==> src/rtl/irrigation_pkg.sv <==
// Shared types and default sizing for the irrigation sequencer slice.
// The state encoding is fixed at 2 bits so downstream observers can decode it.
package irrigation_pkg;

  typedef enum logic [1:0] {
    IDLE  = 2'd0,
    ASP   = 2'd1,
    GOT   = 2'd2,
    ALARM = 2'd3
  } state_t;

  localparam int DEF_CNT_W     = 8;
  localparam int DEF_ASP_TICKS = 4;
  localparam int DEF_GOT_TICKS = 8;

endpackage

==> src/rtl/edge_sync.sv <==
// Multi-flop synchronizer for an asynchronous level, plus a one-cycle pulse
// on each synchronized rising edge.
module edge_sync #(
  parameter int SYNC_STAGES = 2
) (
  input  logic clock,
  input  logic reset,
  input  logic d_in,
  output logic q_sync,
  output logic rise_pulse
);

  logic [SYNC_STAGES-1:0] sync_q;
  logic                   prev_q;

  // NOTE: non-blocking assignments make every stage capture the pre-edge value,
  // so the chain really shifts by one flop per clock.
  always_ff @(posedge clock or posedge reset) begin
    if (reset) begin
      sync_q <= '0;
      prev_q <= 1'b0;
    end else begin
      sync_q <= {sync_q[SYNC_STAGES-2:0], d_in};
      prev_q <= sync_q[SYNC_STAGES-1];
    end
  end

  assign q_sync     = sync_q[SYNC_STAGES-1];
  assign rise_pulse = q_sync & ~prev_q;

endmodule

==> src/rtl/irrigation_sequencer.sv <==
// Irrigation controller: turns the divided sprinkler/drip clocks into ticks and
// runs a valve for a programmed tick count while the soil reads dry.
module irrigation_sequencer
  import irrigation_pkg::*;
#(
  parameter int SYNC_STAGES = 2,
  parameter int ASP_TICKS   = DEF_ASP_TICKS,
  parameter int GOT_TICKS   = DEF_GOT_TICKS,
  parameter int CNT_W       = DEF_CNT_W
) (
  input  logic             clock,
  input  logic             reset,
  input  logic             clock_asp_in,
  input  logic             clock_got_in,
  input  logic             soil_dry,
  input  logic             tank_low,
  input  logic             mode,
  output logic             valve_asp,
  output logic             valve_got,
  output logic             alarm,
  output logic             busy,
  output logic [CNT_W-1:0] ticks_left
);

  localparam logic [CNT_W-1:0] ASP_LOAD = CNT_W'(ASP_TICKS);
  localparam logic [CNT_W-1:0] GOT_LOAD = CNT_W'(GOT_TICKS);
  localparam logic [CNT_W-1:0] CNT_ONE  = CNT_W'(1);

  logic tick_asp, tick_got;
  logic asp_level, got_level;
  logic soil_dry_s, tank_low_s, mode_s;
  logic [2:0] sensor_rise;

  edge_sync #(.SYNC_STAGES(SYNC_STAGES)) u_asp (
    .clock(clock), .reset(reset), .d_in(clock_asp_in),
    .q_sync(asp_level), .rise_pulse(tick_asp)
  );

  edge_sync #(.SYNC_STAGES(SYNC_STAGES)) u_got (
    .clock(clock), .reset(reset), .d_in(clock_got_in),
    .q_sync(got_level), .rise_pulse(tick_got)
  );

  // Sensors only need the synchronized level; their edge pulses are not used.
  edge_sync #(.SYNC_STAGES(SYNC_STAGES)) u_soil (
    .clock(clock), .reset(reset), .d_in(soil_dry),
    .q_sync(soil_dry_s), .rise_pulse(sensor_rise[0])
  );

  edge_sync #(.SYNC_STAGES(SYNC_STAGES)) u_tank (
    .clock(clock), .reset(reset), .d_in(tank_low),
    .q_sync(tank_low_s), .rise_pulse(sensor_rise[1])
  );

  edge_sync #(.SYNC_STAGES(SYNC_STAGES)) u_mode (
    .clock(clock), .reset(reset), .d_in(mode),
    .q_sync(mode_s), .rise_pulse(sensor_rise[2])
  );

  state_t           state, state_next;
  logic [CNT_W-1:0] cnt, cnt_next;
  logic             run_tick;

  // NOTE: every variable gets a default before the case so no path leaves it
  // unassigned, which would otherwise infer a latch.
  always_comb begin
    state_next = state;
    cnt_next   = cnt;
    run_tick   = 1'b0;
    unique case (state)
      IDLE: begin
        cnt_next = '0;
        if (tank_low_s) begin
          state_next = ALARM;
        end else if (soil_dry_s) begin
          state_next = mode_s ? ASP : GOT;
          cnt_next   = mode_s ? ASP_LOAD : GOT_LOAD;
        end
      end
      ASP, GOT: begin
        // Each run listens only to its own rate; the other tick is ignored.
        run_tick = (state == ASP) ? tick_asp : tick_got;
        if (tank_low_s) begin
          state_next = ALARM;
          cnt_next   = '0;
        end else if (!soil_dry_s) begin
          state_next = IDLE;
          cnt_next   = '0;
        end else if (run_tick) begin
          if (cnt == CNT_ONE) begin
            state_next = IDLE;
            cnt_next   = '0;
          end else begin
            cnt_next = cnt - CNT_ONE;
          end
        end
      end
      ALARM: begin
        cnt_next = '0;
        if (!tank_low_s) state_next = IDLE;
      end
      default: begin
        state_next = IDLE;
        cnt_next   = '0;
      end
    endcase
  end

  // Outputs are registered from the next state so they never glitch.
  always_ff @(posedge clock or posedge reset) begin
    if (reset) begin
      state     <= IDLE;
      cnt       <= '0;
      valve_asp <= 1'b0;
      valve_got <= 1'b0;
      alarm     <= 1'b0;
      busy      <= 1'b0;
    end else begin
      state     <= state_next;
      cnt       <= cnt_next;
      valve_asp <= (state_next == ASP);
      valve_got <= (state_next == GOT);
      alarm     <= (state_next == ALARM);
      busy      <= (state_next == ASP) || (state_next == GOT);
    end
  end

  assign ticks_left = cnt;

endmodule
==> config.mk <==
export PLATFORM = asap7
export DESIGN_NAME = irrigation_sequencer
export DESIGN_NICKNAME = d
export VERILOG_FILES = /design/src/rtl/irrigation_pkg.sv /design/src/rtl/edge_sync.sv /design/src/rtl/irrigation_sequencer.sv
export SDC_FILE = /design/constraint.sdc
export NUM_CORES = 1
export LEC_CHECK = 0
export BUFFER_PORTS_ARGS = -buffer_cell BUFx2_ASAP7_75t_R
export CAP_MARGIN = 20
export CELL_PAD_IN_SITES_DETAIL_PLACEMENT = 0
export CELL_PAD_IN_SITES_GLOBAL_PLACEMENT = 1
export CORE_MARGIN = 1
export CORE_UTILIZATION = 35
export CORNER = TC
export CTS_CLUSTER_SIZE = 16
export DETAILED_ROUTE_END_ITERATION = 10
export HOLD_SLACK_MARGIN = 6.0
export MAX_ROUTING_LAYER = M5
export PLACE_DENSITY = 0.6
export SLEW_MARGIN = 10
export SYNTH_ARGS = -nofsm -noshare
export SYNTH_HDL_FRONTEND = slang
export SYNTH_HIERARCHICAL = 1
export SYNTH_MINIMUM_KEEP_SIZE = 0
export SYNTH_SLANG_ARGS = --single-unit
==> constraint.sdc <==
# times in ps, capacitances in fF
create_clock -name clock -period 690 [get_ports clock]
set_clock_uncertainty 20 [all_clocks]
set_input_delay 34.5 -clock clock [delete_from_list [all_inputs] [get_ports clock]]
set_output_delay 34.5 -clock clock [all_outputs]
set_load 1 [all_outputs]
==> asap7_excerpts/config.mk <==
# Excerpt of asap7/config.mk
# The design's config.mk overrides what is set with ?=.
export DONT_USE_CELLS          = *x1p*_ASAP7* *xp*_ASAP7*
export DONT_USE_CELLS          += SDF* ICG*
export PLACE_DENSITY ?= 0.60
export MIN_ROUTING_LAYER       ?= M2
export MIN_CLK_ROUTING_LAYER   ?= M4
export MAX_ROUTING_LAYER       ?= M7
==> asap7_excerpts/tech.lef <==
# Excerpt of asap7/lef/asap7_tech_1x_201209.lef
LAYER M2
  TYPE ROUTING ;
  DIRECTION HORIZONTAL ;
  WIDTH 0.018 ;
  PITCH 0.045 0.036 ;
END M2
LAYER M3
  TYPE ROUTING ;
  DIRECTION VERTICAL ;
  PITCH 0.036 ;
  WIDTH 0.018 ;
END M3
LAYER M4
  TYPE ROUTING ;
  DIRECTION HORIZONTAL ;
  PITCH 0.048 ;
  WIDTH 0.024 ;
END M4
LAYER M5
  TYPE ROUTING ;
  DIRECTION VERTICAL ;
  PITCH 0.048 ;
  WIDTH 0.024 ;
END M5
LAYER M6
  TYPE ROUTING ;
  DIRECTION HORIZONTAL ;
  PITCH 0.064 ;
  WIDTH 0.032 ;
END M6
LAYER M7
  TYPE ROUTING ;
  DIRECTION VERTICAL ;
  PITCH 0.064 ;
  WIDTH 0.032 ;
  TYPE ROUTING ;
  DIRECTION VERTICAL ;
END M7
# Excerpt of asap7/lef/asap7sc7p5t_28_R_1x_220121a.lef
SITE asap7sc7p5t
  CLASS CORE ;
  SIZE 0.054 BY 0.270 ;
END asap7sc7p5t
==> asap7_excerpts/setRC.tcl <==
# Excerpt of asap7/setRC.tcl
# kohm/um and fF/um, for estimates until the routed wires are extracted.
set_layer_rc -layer M2 -resistance 4.62311E-02 -capacitance 1.84542E-01
set_layer_rc -layer M3 -resistance 3.63251E-02 -capacitance 1.53955E-01
set_layer_rc -layer M4 -resistance 2.03083E-02 -capacitance 1.89434E-01
set_layer_rc -layer M5 -resistance 1.93005E-02 -capacitance 1.71593E-01
set_layer_rc -layer M6 -resistance 1.18619E-02 -capacitance 1.76146E-01
set_layer_rc -layer M7 -resistance 1.25311E-02 -capacitance 1.47030E-01
set_wire_rc -signal -resistance 3.23151E-02 -capacitance 1.73323E-01
set_wire_rc -clock -resistance 5.13971E-02 -capacitance 1.44549E-01
==> asap7_excerpts/cells.lib <==
/* Parts of the Liberty data used for synthesis and timing (excerpt, values as in the source). It
   holds, for a selection of cell families, the type with the most instances after synthesis of the
   first run. Some cells of the worst setup path after layout of the first run are included. Some of
   that path's arcs have their delay table, with only the index points near the path's slews and
   loads. Of an arc's conditions, only those that set its delay on the path are kept. The other
   tables are samples, cut to their first index points. Units and nominal conditions, the same in
   each file, are given once. Other cells, attributes and tables are omitted. */
/* asap7/lib/NLDM/asap7sc7p5t_AO_RVT_TT_nldm_211120.lib.gz */
library (asap7sc7p5t_AO_RVT_TT_nldm_211120) {
  delay_model : table_lookup;
  capacitive_load_unit (1,ff);
  leakage_power_unit : "1pW";
  time_unit : "1ps";
  voltage_unit : "1V";
  nom_temperature : 25;
  nom_voltage : 0.7;
  operating_conditions (PVT_0P7V_25C) {
    process : 1;
    temperature : 25;
    voltage : 0.7;
  }
  lu_table_template (delay_template_7x7_x1) {
    variable_1 : input_net_transition;
    variable_2 : total_output_net_capacitance;
  }
  cell (AO221x2_ASAP7_75t_R) {
    area : 0.16038;
    pin (Y) {
      direction : output;
      function : "(A1 * A2) + (B1 * B2) + (C)";
      timing () {
        related_pin : "C";
        timing_sense : positive_unate;
        timing_type : combinational;
        when : "(A1 * !A2 * !B1 * !B2)";
        cell_rise (delay_template_7x7_x1) {
          index_1 ("5, 10, 20");
          index_2 ("1.44, 2.88");
          values ( \
            "20.6989, 24.2393", \
            "22.423, 25.9632", \
            "25.9611, 29.4752" \
          );
        }
      }
    }
    pin (A1) {
      direction : input;
      capacitance : 0.47135;
    }
    pin (A2) {
      direction : input;
      capacitance : 0.437134;
    }
    pin (B1) {
      direction : input;
      capacitance : 0.517559;
    }
    pin (B2) {
      direction : input;
      capacitance : 0.484716;
    }
    pin (C) {
      direction : input;
      capacitance : 0.481283;
    }
  }
  cell (AO22x1_ASAP7_75t_R) {
    area : 0.13122;
    pin (Y) {
      direction : output;
      function : "(A1 * A2) + (B1 * B2)";
      timing () {
        related_pin : "A2";
        timing_sense : positive_unate;
        timing_type : combinational;
        when : "(A1 * !B1 * B2)";
        cell_rise (delay_template_7x7_x1) {
          index_1 ("10, 20, 40");
          index_2 ("0.72, 1.44");
          values ( \
            "22.9466, 26.574", \
            "26.2418, 29.8596", \
            "31.8018, 35.4712" \
          );
        }
      }
    }
    pin (A1) {
      direction : input;
      capacitance : 0.373286;
    }
    pin (A2) {
      direction : input;
      capacitance : 0.408576;
    }
    pin (B1) {
      direction : input;
      capacitance : 0.396932;
    }
    pin (B2) {
      direction : input;
      capacitance : 0.423442;
    }
  }
}
/* asap7/lib/NLDM/asap7sc7p5t_INVBUF_RVT_TT_nldm_220122.lib.gz */
library (asap7sc7p5t_INVBUF_RVT_TT_nldm_211120) {
  power_lut_template (power_template_7x7_x1) {
    variable_1 : input_transition_time;
    variable_2 : total_output_net_capacitance;
  }
  cell (INVx1_ASAP7_75t_R) {
    area : 0.04374;
    leakage_power () {
      value : 51.1588;
    }
    pin (Y) {
      direction : output;
      function : "!A";
      internal_power () {
        related_pin : "A";
        rise_power (power_template_7x7_x1) {
          index_1 ("5, 10");
          index_2 ("0.72, 1.44, 2.88");
          values ( \
            "0.121576, 0.124757, 0.126906", \
            "0.116237, 0.119238, 0.120157" \
          );
        }
      }
    }
    pin (A) {
      direction : input;
      capacitance : 0.619928;
    }
  }
}
/* asap7/lib/NLDM/asap7sc7p5t_OA_RVT_TT_nldm_211120.lib.gz */
library (asap7sc7p5t_OA_RVT_TT_nldm_211120) {
  cell (OA21x2_ASAP7_75t_R) {
    area : 0.10206;
    leakage_power () {
      value : 177.822;
    }
    pin (Y) {
      direction : output;
      function : "(A1 * B) + (A2 * B)";
    }
    pin (A1) {
      direction : input;
      capacitance : 0.554684;
    }
    pin (A2) {
      direction : input;
      capacitance : 0.584891;
    }
    pin (B) {
      direction : input;
      capacitance : 0.572654;
    }
  }
}
/* asap7/lib/NLDM/asap7sc7p5t_SEQ_RVT_TT_nldm_220123.lib */
library (asap7sc7p5t_SEQ_RVT_TT_nldm_220123) {
  lu_table_template (delay_template_7x7) {
    variable_1 : input_net_transition;
    variable_2 : total_output_net_capacitance;
  }
  power_lut_template (passive_power_template_7x1) {
    variable_1 : input_transition_time;
  }
  cell (DFFASRHQNx1_ASAP7_75t_R) {
    area : 0.37908;
    leakage_power () {
      value : 288.555;
    }
    pin (QN) {
      direction : output;
      function : "IQN";
      timing () {
        related_pin : "CLK";
        timing_sense : non_unate;
        timing_type : rising_edge;
        cell_rise (delay_template_7x7) {
          index_1 ("40, 80");
          index_2 ("2.88, 5.76, 11.52");
          values ( \
            "75.668, 89.7751, 114.05", \
            "83.5705, 97.6775, 121.97" \
          );
        }
      }
    }
    pin (CLK) {
      direction : input;
      capacitance : 0.462899;
      internal_power () {
        when : "(!D * !RESETN * !SETN * !QN)";
        rise_power (passive_power_template_7x1) {
          index_1 ("5, 10, 20");
          values ( \
            "0.267014, 0.264108, 0.259228" \
          );
        }
      }
    }
    pin (D) {
      direction : input;
      capacitance : 0.561679;
    }
    pin (RESETN) {
      direction : input;
      capacitance : 0.73979;
    }
    pin (SETN) {
      direction : input;
      capacitance : 1.07945;
    }
    ff (IQN,IQNN) {
      clear : "!SETN";
      clocked_on : "CLK";
      next_state : "!D";
      preset : "!RESETN";
    }
  }
}
/* asap7/lib/NLDM/asap7sc7p5t_SIMPLE_RVT_TT_nldm_211120.lib.gz */
library (asap7sc7p5t_SIMPLE_RVT_TT_nldm_211120) {
  lu_table_template (delay_template_7x7_x1) {
    variable_1 : input_net_transition;
    variable_2 : total_output_net_capacitance;
  }
  cell (AND3x1_ASAP7_75t_R) {
    area : 0.08748;
    leakage_power () {
      value : 100.76;
    }
    pin (Y) {
      direction : output;
      function : "(A * B * C)";
      timing () {
        related_pin : "C";
        timing_sense : positive_unate;
        timing_type : combinational;
        cell_rise (delay_template_7x7_x1) {
          index_1 ("20, 40");
          index_2 ("5.76, 11.52");
          values ( \
            "48.0218, 70.8849", \
            "51.1692, 74.0579" \
          );
        }
      }
    }
    pin (A) {
      direction : input;
      capacitance : 0.589755;
    }
    pin (B) {
      direction : input;
      capacitance : 0.553015;
    }
    pin (C) {
      direction : input;
      capacitance : 0.55229;
    }
  }
  cell (XOR2x1_ASAP7_75t_R) {
    area : 0.17496;
    pin (Y) {
      direction : output;
      function : "(A * !B) + (!A * B)";
      timing () {
        related_pin : "B";
        timing_sense : positive_unate;
        timing_type : combinational;
        when : "!A";
        cell_rise (delay_template_7x7_x1) {
          index_1 ("40, 80");
          index_2 ("0.72, 1.44, 2.88");
          values ( \
            "26.5112, 29.4448, 35.0869", \
            "32.3217, 35.3203, 41.0318" \
          );
        }
      }
    }
    pin (A) {
      direction : input;
      capacitance : 1.519;
    }
    pin (B) {
      direction : input;
      capacitance : 1.52258;
    }
  }
}
# [Word-level counts from Yosys, hierarchy flattened]
# Index checks and enable logic that the tools add are counted.
[word_totals] elab_cells=47 register_bits=26 in_bits=7 out_inout_bits=12
[op_classes] n_eq_ne=8 bitwise_logic=4 n_reduce_logical=3 n_mux=18 addsub=1
[ops] operator="2-to-1 mux 8 bit" count=4
[ops] operator="one-hot mux 8 bit (3 select lines)" count=1
[ops] operator="2-to-1 mux 2 bit" count=8
[ops] operator="2-to-1 mux 4 bit" count=3
[ops] operator="equality test 2 bit (second input constant)" count=4
[ops] operator="equality test 8 x 1 -> 1 bit (second input constant)" count=1
[ops] operator="subtractor 8 x 1 -> 8 bit (second input constant)" count=1
[ops] operator="one-hot mux 2 bit (3 select lines)" count=1
[ops] operator="equality test 2 x 1 -> 1 bit (second input constant)" count=2
[ops] operator="!= test 4 x 3 -> 1 bit (second input constant)" count=1
[ops] operator="bitwise AND 1 bit" count=2
[ops] operator="logical NOT 2 bit" count=1
[ops] operator="NOT 1 bit" count=2
[ops] operator="OR reduction 2 bit" count=1
[ops] operator="logical OR 1 bit" count=1
[ops] operator="2-to-1 mux 1 bit" count=1

# [Logic depth before layout (Yosys ltp)]
# Gate-level depths: netlist of the first run.
[depth] ltp_word=9 ltp_mapped=7 ltp_nobuf=7

# [By module]
# Netlist of the first run, hierarchy kept.
[modules_own_cells] mod="irrigation_sequencer" area_each_um2=12.306 instances=1 cells_per_inst=92 seq_area_each_um2=5.307
[modules_own_cells] mod="edge_sync" area_each_um2=1.502 instances=5 cells_per_inst=8 seq_area_each_um2=1.137

# [Worst setup path before layout of the first run]
# Ideal clock, no wire load.
[synth_timing] kind="flip-flop to flip-flop" start="reg cnt[1] (netlist: ticks_left[1])" end="reg cnt[7] (netlist: ticks_left[7])" path_buffers=0 slack_ps=423.4 t_required_ps=651.2 arrival_ps=227.8 stages_incl_launch_ff=6 period_less_slack_ps=266.6 path_cell_list="DFFASRHQNx1 -> AND3x1 -> AND2x2 -> AND3x1 -> AND4x1 -> OA21x2"
[synth_between] elab_chain_cells=6 word_cells_on_any_way=7 classes_between="1 x add/sub; 1 x eq/ne; 5 x mux"
[synth_lines] element="start, declared" line="irrigation_sequencer.sv:61" text="logic [CNT_W-1:0] cnt, cnt_next;"
[synth_lines] element="start signal, assigned" line="irrigation_sequencer.sv:120" text="cnt <= cnt_next;"
[synth_lines] element="subtractor 8 x 1 -> 8 bit / equality test 8 x 1 -> 1 bit (equally long branches)" line="irrigation_sequencer.sv:94, irrigation_sequencer.sv:90"
[synth_lines] element="2-to-1 mux 8 bit *" line="irrigation_sequencer.sv:90" text="if (cnt == CNT_ONE) begin"
[synth_lines] element="2-to-1 mux 8 bit *" line="irrigation_sequencer.sv:89" text="end else if (run_tick) begin"
[synth_lines] element="2-to-1 mux 8 bit *" line="irrigation_sequencer.sv:86" text="end else if (!soil_dry_s) begin"
[synth_lines] element="2-to-1 mux 8 bit *" line="irrigation_sequencer.sv:83" text="if (tank_low_s) begin"
[synth_lines] element="one-hot mux 8 bit (3 select lines) *" line="irrigation_sequencer.sv:70" text="unique case (state)"
# Mark *: on every way between the ends. The rest lies on a longest branch, timed or not. The select of a mux whose other input is x is not followed.
# A chain may end at the register's enable or synchronous reset.

# [Worst setup path in the final report of the first run]
[layout_timing] start="reg state[0]" end="reg cnt[2] (netlist: ticks_left[2])"
[layout_between] elab_chain_cells=3 word_cells_on_any_way=8 classes_between="4 x eq/ne; 2 x mux; 2 x reduce/logical"
[layout_lines] element="start, declared" line="irrigation_sequencer.sv:60" text="state_t state, state_next;"
[layout_lines] element="start signal, assigned" line="irrigation_sequencer.sv:119" text="state <= state_next;"
[layout_lines] element="equality test 2 x 1 -> 1 bit / equality test 2 bit (equally long branches)"
[layout_lines] element="OR reduction 2 bit / 2-to-1 mux 1 bit (equally long branches)"
[layout_lines] element="one-hot mux 8 bit (3 select lines) / != test 4 x 3 -> 1 bit (equally long branches)"
# Several ways; a longest one is shown, not always the timed one.

# [Use of the excerpt's cells after synthesis of the first run]
[synth_cells_by_type] cell_type="DFFASRHQNx1" count=29 total_area_um2=10.993
[synth_cells_by_type] cell_type="INVx1" count=29 total_area_um2=1.268
[synth_cells_by_type] cell_type="OA21x2" count=11 total_area_um2=1.123
[synth_cells_by_type] cell_type="AND3x1" count=9 total_area_um2=0.787
[synth_cells_by_type] cell_type="XOR2x1" count=1 total_area_um2=0.175
[synth_cells_by_type] cell_type="AO221x2" count=1 total_area_um2=0.160
[synth_cells_by_type] cell_type="AO22x1" count=1 total_area_um2=0.131
[synth_cells_by_type] cell_type="other types (20)" count=51 total_area_um2=5.176
[synth_cells_by_type] cell_type="all cells" count=132 total_area_um2=19.814

# [Worst setup path after layout of the first run, arc by arc]
# With extracted wires. A load is pins plus wire; the timer also models wire resistance, so a delay can differ from the table's value at that load.
[layout_path_start] kind="flip-flop to flip-flop" launch_clock_arrival_ps=49.1
[layout_path_arcs] cell_type="DFFASRHQNx1" pins="CLK -> QN" edges="rise -> rise" wire_delay_in_ps=0.0 in_slew_ps=41.5 fanout=9 load_cap_fF=7.44 arc_delay_ps=96.7
[layout_path_arcs] cell_type="XOR2x1" pins="B -> Y" edges="rise -> rise" wire_delay_in_ps=0.8 in_slew_ps=79.9 fanout=1 load_cap_fF=0.61 arc_delay_ps=31.8
[layout_path_arcs] cell_type="AND3x1" pins="C -> Y" edges="rise -> rise" wire_delay_in_ps=0.0 in_slew_ps=21.4 fanout=9 load_cap_fF=6.67 arc_delay_ps=51.5
[layout_path_arcs] cell_type="AND3x1" pins="A -> Y" edges="rise -> rise" wire_delay_in_ps=0.7 in_slew_ps=65.6 fanout=4 load_cap_fF=2.68 arc_delay_ps=44.5
[layout_path_arcs] cell_type="AO22x1" pins="A2 -> Y" edges="rise -> rise" wire_delay_in_ps=0.2 in_slew_ps=30.8 fanout=1 load_cap_fF=0.63 arc_delay_ps=28.8
[layout_path_arcs] cell_type="AO221x2" pins="C -> Y" edges="rise -> rise" wire_delay_in_ps=0.1 in_slew_ps=12.0 fanout=1 load_cap_fF=0.63 arc_delay_ps=21.1
[layout_capture] arrival_ps=325.5 t_required_ps=707.2 slack_ps=381.7

==> results of run 1 <==
[stage by stage]
stage          area, µm²  worst slack (ps)  std cells  hold WS (ps)
2_1_floorplan       19.1               423        146         -1.54
3_3_place_gp        21.5               391        213          19.9
3_5_place_dp        21.5               385        213          20.0
4_1_cts             23.5               382        239          6.15
5_1_grt             23.6               370        241          15.8
6_report            23.6               382        241          15.2
[critical path, cell delays in order, from the launching register on]
cell and delay, ps:
DFFASRHQNx1 97, XOR2x1 32, AND3x1 51, AND3x1 45, AO22x1 29, AO221x2 21
[power groups by stage]
stage                     Clock [mW]  Sequential [mW]  Combinational (mW)
after floorplan                    0           0.0365              0.0132
after global placement             0           0.0371              0.0145
after detailed placement           0           0.0372              0.0146
after CTS                     0.0232           0.0360              0.0167
after global routing          0.0242           0.0362              0.0178
final                         0.0227           0.0360              0.0168
[placed cells by master (no fill, tap or decap), drive strengths merged, types with 2 or more instances in the layout]
master      n
DFFASRHQN  26
AND2        8
OA211       2
AOI21       2
BUF        46
AO22        2
TIEHI      26
NAND2       5
INV        34
AND3        9
AO21        7
OA21       11
[final cells by class]
cell class,count,share of cell area (%)
tap,52,6.41
timing repair buffer,42,12.9
multi-input combinational,57,25.3
clock buffer,4,1.66
sequential,26,41.7
tie,26,4.81
inverter,34,7.21
[flip-flops by register name, indices dropped and copies added (netlist names), 2 cells and up]
| name | flops |
|---|---|
| u_soil/sync_q | 2 |
| state | 2 |
| u_asp/sync_q | 2 |
| u_mode/sync_q | 2 |
| ticks_left | 8 |
| u_tank/sync_q | 2 |
| u_got/sync_q | 2 |
[layer usage]
layer	part of all wire (%)	global-route usage, %	wire [µm]
M2	39	8.72	117
M4	4.7	1.71	14
M7	0	-	0
M6	0	-	0
M5	3.3	1.44	10
M3	52	10.2	157
[worst paths after layout]
check                                 start  cells after the start  slack, ps          endpoint
max in group asynchronous             reset                      6        599  u_mode/sync_q[1]
max                                state[0]                      5        382     ticks_left[2]
max reg2reg                        state[0]                      5        382     ticks_left[2]
min                                   reset                      5         15   u_asp/sync_q[0]
min reg2reg                u_soil/sync_q[0]                      1         25  u_soil/sync_q[1]
min in group clock             clock_asp_in                      5         22   u_asp/sync_q[0]
[repair_timing]
item                       in CTS  in global routing
gates resized for setup         0                  0
setup buffers                   0                  0
hold buffers                   22                  2
hold endpoints to repair       31                  2
setup endpoints to repair       0                  0
==> key figures, run 1 <==
Worst hold path
  • Hold WC Path Type: primary input to async pin

GRT
  • Largest net degree at the start of global routing: 15
  • All-Layer GR Usage: 5.96%
  • Vias in the first global route: 1170
  • Grt ovf: 0
  • First-pass GRT wire length: 499 µm

Drt
  • Drc violations: 0
  • 1st-pass router iterations: 2
  • Wire per inst: 1.25 µm
  • Routed vias: 1201
  • WL final: 301 µm
  • Via/cell ratio: 4.98
  • Initial drt markers: 10
  • Antenna-violating nets left: 0

Critical path
  • Worst Setup End Kind: register
  • CP required: 707 ps
  • Max FO, Critical Path: 9
  • Type of the worst setup path: register to register
  • Crit start category: register
  • Arrival time worst endpoint: 325 ps

Power and ir drop
  • Sw Share: 31.7%
  • Power Total: 0.0755 mW
  • P_leak: 15.9 nW
  • P_sw: 0.0240 mW
  • Clk pwr share: 30.1%
  • Worst vdd ir: 934 µV
  • Cell internal pwr: 0.0515 mW
  • Sequential Power Share: 47.6%
  • Comb power frac: 22.3%
  • Power Dens Cells: 3190 nW/µm²

STA
  • # setup viols final: 0
  • Minimum clock period after layout: 308 ps
  • Final hold vios: 0
  • Slew Limit Headroom: 62.9%
  • Worst-margin pin slew: 119 ps
  • FMAX: 3240 MHz
  • Final Max Slew Viols: 0
  • Final setup TNS: 0 ps
  • Tcrit/Tclk final: 44.7%
  • RSZ-0062 raised after global routing: false

Logic synthesis
  • Yosys warns: 37
  • Syn Inst Count: 126
  • Avg Inst Size Synth: 0.145 µm²
  • Post-synthesis cell area: 18.2 µm²

Clock tree
  • Num CTS Buffers: 3
  • Worst skew pair latency: 52 ps
  • Root buffer cell: BUFx2
  • H-tree depth: 1
  • Clk sinks: 26
  • Clk slew on worst S/H paths: 47 ps
  • CTS tree: done
  • Clk buf depth: 2

Layout
  • Antenna cells: 0
  • Share of layout cells above drive strength 1: 41.3%
  • Register area: 9.86 µm²
  • Final core occ: 46.9%
  • Fill cell count: 266
  • Multi-input gate area: 5.98 µm²
  • Final #Nets: 197
  • Area Overhead vs Synth: 29.7%

Die
  • Vert. Die Dim: 9.22 µm
  • FP Rows: 26
  • Starting density of the core: 36.2%
  • Die area: 85.0 µm²
  • Core area: 50.4 µm²
  • Die W: 9.22 µm
  • I/O pin count: 19

Placed design
  • Final Wtd Congestion: 0.565
  • Detailed placement HPWL: 223 µm
  • I/O Buffers: 18

Run
  • Max_cap viols: 0

Status
  • Status: completed
(Power assumes the default switching activity.)
==> run 2: changes to the inputs <==
Clock period 690 ps to 310 ps, I/O delays scaled along.
==> run 2 against run 1 <==
Compared with the run above: routed wire length fell by 1.0%; sequential power rose by 120%; via count rose by 5.7%; cell count rose by 4.1%; worst hold slack got worse by 7.3 ps; non-clock buffer count rose by 10; total power rose by 120%; largest cell class unchanged.
==> key figures, run 2 (synthesis results as in run 1) <==
Placed design
  • Final Wtd Congestion: 0.547
  • Detailed placement HPWL: 216 µm
  • I/O Buffers: 18

Power and ir drop
  • Power Dens Cells: 6700 nW/µm²
  • P_sw: 0.0557 mW
  • Clk pwr share: 26.4%
  • P_leak: 16.7 nW
  • Comb power frac: 25.1%
  • Power Total: 0.163 mW
  • Worst vdd ir: 1690 µV
  • Sw Share: 34.1%
  • Sequential Power Share: 48.6%
  • Cell internal pwr: 0.107 mW

Die
  • Die area: 85.0 µm²
  • Core area: 50.4 µm²
  • Die W: 9.22 µm
  • FP Rows: 26
  • Starting density of the core: 36.2%
  • Vert. Die Dim: 9.22 µm
  • I/O pin count: 19

STA
  • Worst-margin pin slew: 124 ps
  • Final setup TNS: 0 ps
  • # setup viols final: 0
  • Final hold vios: 0
  • FMAX: 3520 MHz
  • Final Max Slew Viols: 0
  • Tcrit/Tclk final: 91.7%
  • Slew Limit Headroom: 61.2%
  • RSZ-0062 raised after global routing: false
  • Minimum clock period after layout: 284 ps

Drt
  • 1st-pass router iterations: 1
  • Max layer used: M5
  • Initial drt markers: 0
  • Antenna-violating nets left: 0
  • Drc violations: 0
  • M4 Wirelength: 21 µm
  • M3 wire len: 150 µm
  • Routed vias: 1270
  • Wire per inst: 1.19 µm
  • Routed M2 length: 118 µm
  • Via/cell ratio: 5.06
  • WL final: 298 µm

Clock tree
  • Worst skew pair latency: 52 ps
  • Clk sinks: 26
  • Clk slew on worst S/H paths: 47 ps
  • Hold Buf Count CTS: 30
  • CTS tree: done
  • Clk buf depth: 2
  • H-tree depth: 1
  • Num CTS Buffers: 3
  • Root buffer cell: BUFx2
  • Post-CTS Setup Inserts: 0
  • # resized after CTS: 0

Status
  • Status: completed

Layout
  • Commonest non-fill, non-tap cell in the layout: BUFx2
  • Antenna cells: 0
  • Area Overhead vs Synth: 33.4%
  • Share of layout cells above drive strength 1: 44.2%
  • Commonest non-fill, non-tap cells in the layout: 51 x BUFx2, 29 x INVx1, 26 x DFFASRHQNx1, 26 x TIEHIx1, 11 x OA21x2
  • Max reg flops: 8
  • Final #Nets: 207
  • Fill cell count: 263

Critical path
  • Max FO, Critical Path: 7
  • Type of the worst setup path: register to register
  • Worst Setup End Kind: register
  • Crit start category: register
  • Arrival time worst endpoint: 301 ps
  • CP required: 326 ps

GRT
  • All-Layer GR Usage: 5.86%
  • Vias in the first global route: 1121
  • Largest net degree at the start of global routing: 16
  • Grt ovf: 0
  • First-pass GRT wire length: 497 µm

Run
  • Max_cap viols: 0

Worst hold path
  • Hold WC Path Type: primary input to async pin
[run 2: cell count changes in the layout (fill, tap and decap cells not counted), sizes merged]
cell,before,now
INV,34,35
BUF,46,55
[run 2: metal layers]
layer	track usage [%]	up-vias
M1	-	504
M2	9.58	699
M3	9.18	54
M4	1.66	13
M5	1.49	0
M6	-	0
M7	-	-
[run 2: area by class of cell]
| type | instances | area (µm²) | share of cell area, % |
|---|---|---|---|
| clock buffers | 3 | 0.219 | 0.899 |
| clock inverters | 1 | 0.0729 | 0.300 |
| well taps | 52 | 1.52 | 6.23 |
| inverters | 34 | 1.71 | 7.01 |
| repair buffers | 52 | 3.85 | 15.8 |
| multi-input cells | 57 | 5.98 | 24.6 |
| tie cells | 26 | 1.14 | 4.67 |
| flip-flops and latches | 26 | 9.86 | 40.5 |
[run 2: per-stage QoR]
stage	util (%)	std cells	worst slack [ps]	hold slack [ps]	instance area (µm²)
CTS	48.3	251	27.1	8.65	24.3
detailed placement	43.3	217	34.0	0.968	21.9
finish	48.3	251	25.7	7.98	24.3
floorplan	-	146	43.4	-20.5	19.1
global placement	43.3	217	39.4	0.918	21.9
global route	48.3	251	15.5	6.48	24.3
[run 2: worst paths after layout]
check | cells past startpoint | slack, ps | end | start
hold / removal | 6 | 8 | u_soil/sync_q[0] | reset
setup reg to reg | 5 | 26 | ticks_left[2] | state[1]
hold reg to reg | 1 | 24 | u_soil/sync_q[1] | u_soil/sync_q[0]
min in group clock | 6 | 19 | u_tank/sync_q[0] | tank_low
setup / recovery | 5 | 26 | ticks_left[2] | state[1]
max in group asynchronous | 6 | 197 | ticks_left[4] | reset
[run 2: worst max-delay path: stages (launching register included)]
cell and delay, ps:
DFFASRHQNx1 81, XOR2x1 28, AND3x1 46, AND3x1 42
AO22x1 28, AO221x2 21
[run 2: power by group through the flow]
stage,logic (mW),registers (mW),clock network [mW]
2_1_floorplan,0.0294,0.0811,0
3_3_place_gp,0.0345,0.0818,0
3_5_place_dp,0.0345,0.0818,0
4_1_cts,0.0408,0.0792,0.0438
5_1_grt,0.0431,0.0795,0.0463
6_report,0.0409,0.0792,0.0430
==> run 3: changes to the inputs <==
Settings changed: SYNTH_HIERARCHICAL 1 to unset, SYNTH_MINIMUM_KEEP_SIZE 0 to unset.
==> run 3 against run 2 <==
Compared with the run above: critical path depth increased by 1; maximum frequency is 4.0% lower; clock power is 2% lower; global-route usage is 0.26 points higher; combinational power increased by 15%; routed wire length fell by 4.4%; synthesized cell count is 10% lower; sequential power is 2% higher; die area shrank 2.4%; cell count shrank 5.6%; sequential share of layout area increased by 1.3 points.
==> key figures, run 3 <==
Status
  • Status: completed

Layout
  • Max reg flops: 8
  • Commonest non-fill, non-tap cell in the layout: BUFx2
  • Share of layout cells above drive strength 1: 43.2%
  • Antenna cells: 0
  • Commonest non-fill, non-tap cells in the layout: 47 x BUFx2, 26 x DFFASRHQNx1, 26 x TIEHIx1, 24 x INVx1, 8 x AND2x2
  • Area Overhead vs Synth: 33.2%
  • Final #Nets: 193
  • Fill cell count: 262
  • Finished Layout Cells: 237

STA
  • Hold Worst Slack: 7.07 ps
  • Worst-margin pin slew: 218 ps
  • Final hold vios: 0
  • Slew Limit Headroom: 32.0%
  • Final setup TNS: 0 ps
  • FMAX: 3380 MHz
  • # setup viols final: 0
  • RSZ-0062 raised after global routing: false
  • Minimum clock period after layout: 296 ps
  • Final Max Slew Viols: 0
  • Tcrit/Tclk final: 95.5%

Logic synthesis
  • Top FF cell, synth: DFFASRHQNx1
  • Post-synthesis cell area: 17.7 µm²
  • Top cells by count, synth: 26 x DFFASRHQNx1, 24 x INVx1, 8 x AND2x2
  • Yosys cell types: 28
  • Number of synthesized register bits: 26
  • Yosys warns: 1
  • Post-synth top area cell: DFFASRHQNx1
  • Largest cells by area after synthesis: DFFASRHQNx1 56%, INVx1 5.9%, OA21x2 4.0%
  • Most numerous cell in the Yosys netlist: DFFASRHQNx1
  • Sequential area share after synthesis: 55.7%
  • Syn Inst Count: 113
  • Async set-reset flop share out of synthesis: 100%
  • Share of the synthesized area in the top cell type: 55.7%
  • Avg Inst Size Synth: 0.157 µm²

Clock tree
  • Num CTS Buffers: 3
  • Clk buf depth: 2
  • Hold Buf Count CTS: 26
  • Root buffer cell: BUFx2
  • Post-CTS Setup Inserts: 0
  • H-tree depth: 1
  • Worst skew pair latency: 51 ps
  • Clk sinks: 26
  • # resized after CTS: 0
  • CTS tree: done
  • Clk slew on worst S/H paths: 45 ps

Critical path
  • Top cell by count, worst path: OR3x1
  • Depth of the most critical reg-to-reg path: 6
  • Type of the worst setup path: register to register
  • Worst r2r src: state[1]
  • Arrival time worst endpoint: 313 ps
  • Max FO, Critical Path: 8
  • Crit start category: register
  • R2R setup slack: 14 ps
  • Worst-path cell chain: BUFx3, INVx2, OA211x2, OR3x1, AND4x1, OR3x1
  • End of the critical path: ticks_left[3]
  • Worst Setup End Kind: register
  • FF-to-FF End: ticks_left[3]
  • Critical-path top delay cell: DFFASRHQNx1
  • Crit-path max cell delay: 84 ps
  • Crit path from: state[1]
  • CP required: 327 ps

Drt
  • Via/cell ratio: 5.08
  • WL final: 285 µm
  • Antenna-violating nets left: 0
  • Initial drt markers: 13
  • Drc violations: 0
  • Wire per inst: 1.20 µm
  • 1st-pass router iterations: 3
  • Routed vias: 1205

Die
  • Starting density of the core: 35.6%
  • FP Rows: 26
  • Die W: 9.11 µm
  • I/O pin count: 19
  • Core area: 49.7 µm²
  • Die area: 83.0 µm²
  • Vert. Die Dim: 9.11 µm

Placed design
  • Detailed placement HPWL: 206 µm
  • Final Wtd Congestion: 0.575
  • Placed cell count: 207
  • I/O Buffers: 18

GRT
  • Largest net degree at the start of global routing: 27
  • Grt ovf: 0
  • Vias in the first global route: 1190
  • First-pass GRT wire length: 485 µm
  • All-Layer GR Usage: 6.12%

Power and ir drop
  • P_sw: 0.0577 mW
  • Clk pwr share: 24.9%
  • Comb power frac: 27.6%
  • P_leak: 15.4 nW
  • Sequential Power Share: 47.5%
  • Sw Share: 33.9%
  • Worst vdd ir: 1610 µV
  • Power Total: 0.170 mW
  • Power Dens Cells: 7220 nW/µm²
  • Cell internal pwr: 0.112 mW

Worst hold path
  • Hold WC Path Type: primary input to async pin

Run
  • Max_cap viols: 0
run 3: power groups by stage:
stage               Clock, mW  Combinational, mW  Sequential, mW
floorplan                   0             0.0355          0.0831
global placement            0             0.0414          0.0834
detailed placement          0             0.0414          0.0835
CTS                    0.0441             0.0470          0.0809
global route           0.0460             0.0496          0.0812
finish                 0.0423             0.0470          0.0808
run 3: kinds of logic (layout without fill, tap and decap cells):
| kind of cell | count (synthesis) | in the layout | share of synthesized area (%) |
|---|---|---|---|
| AND/OR/NAND/NOR | 31 | 31 | 18.3 |
| XOR/XNOR | 3 | 3 | 2.80 |
| other | 1 | 26 | 0.247 |
| buffers and inverters | 32 | 79 | 10.3 |
| AO/OA/AOI/OAI | 20 | 20 | 12.6 |
| flip-flops | 26 | 26 | 55.7 |
run 3: worst min-delay path by stage:
stage | startpoint | endpoint | slack, ps | cells past startpoint
after detailed placement | clock_asp_in | u_asp.sync_q[0] | 1 | 1
final | reset | u_asp.sync_q[0] | 7 | 3
after global routing | reset | u_asp.sync_q[0] | 13 | 3
after global placement | tank_low | u_tank.sync_q[0] | 0.9 | 1
after CTS | reset | u_soil.sync_q[0] | 10 | 3
after floorplan | clock_asp_in | u_asp.sync_q[0] | -15 | 0
run 3: final cells by class:
type	count	area [µm²]	share of cell area (%)
clock buffers	3	0.219	0.928
multi-input cells	54	5.96	25.3
clock inverters	1	0.0729	0.309
tie cells	26	1.14	4.83
flip-flops and latches	26	9.86	41.8
well taps	52	1.52	6.44
repair buffers	48	3.56	15.1
inverters	27	1.24	5.26
run 3: per-layer routing:
layer	track usage, %	vias to the layer above	wire [µm]
M7	-	-	0
M6	-	0	0
M5	1.66	0	9
M4	1.54	14	17
M3	10.3	38	149
M2	9.30	675	108
M1	-	478	-
run 3: critical path: cells and delay by family, from the launching register on:
family	cells	cell delay, ps
compound gates	1	36
buf+inv	2	43
flops	1	84
simple gates	3	98
run 3: metrics by stage:
step | utilization (%) | setup WS [ps] | instance area, µm²
global route | 47.4 | 6.45 | 23.6
CTS | 47.4 | 12.8 | 23.6
floorplan | - | 27.6 | 18.8
global placement | 43.0 | 22.7 | 21.4
finish | 47.4 | 13.9 | 23.6
detailed placement | 43.0 | 20.8 | 21.4
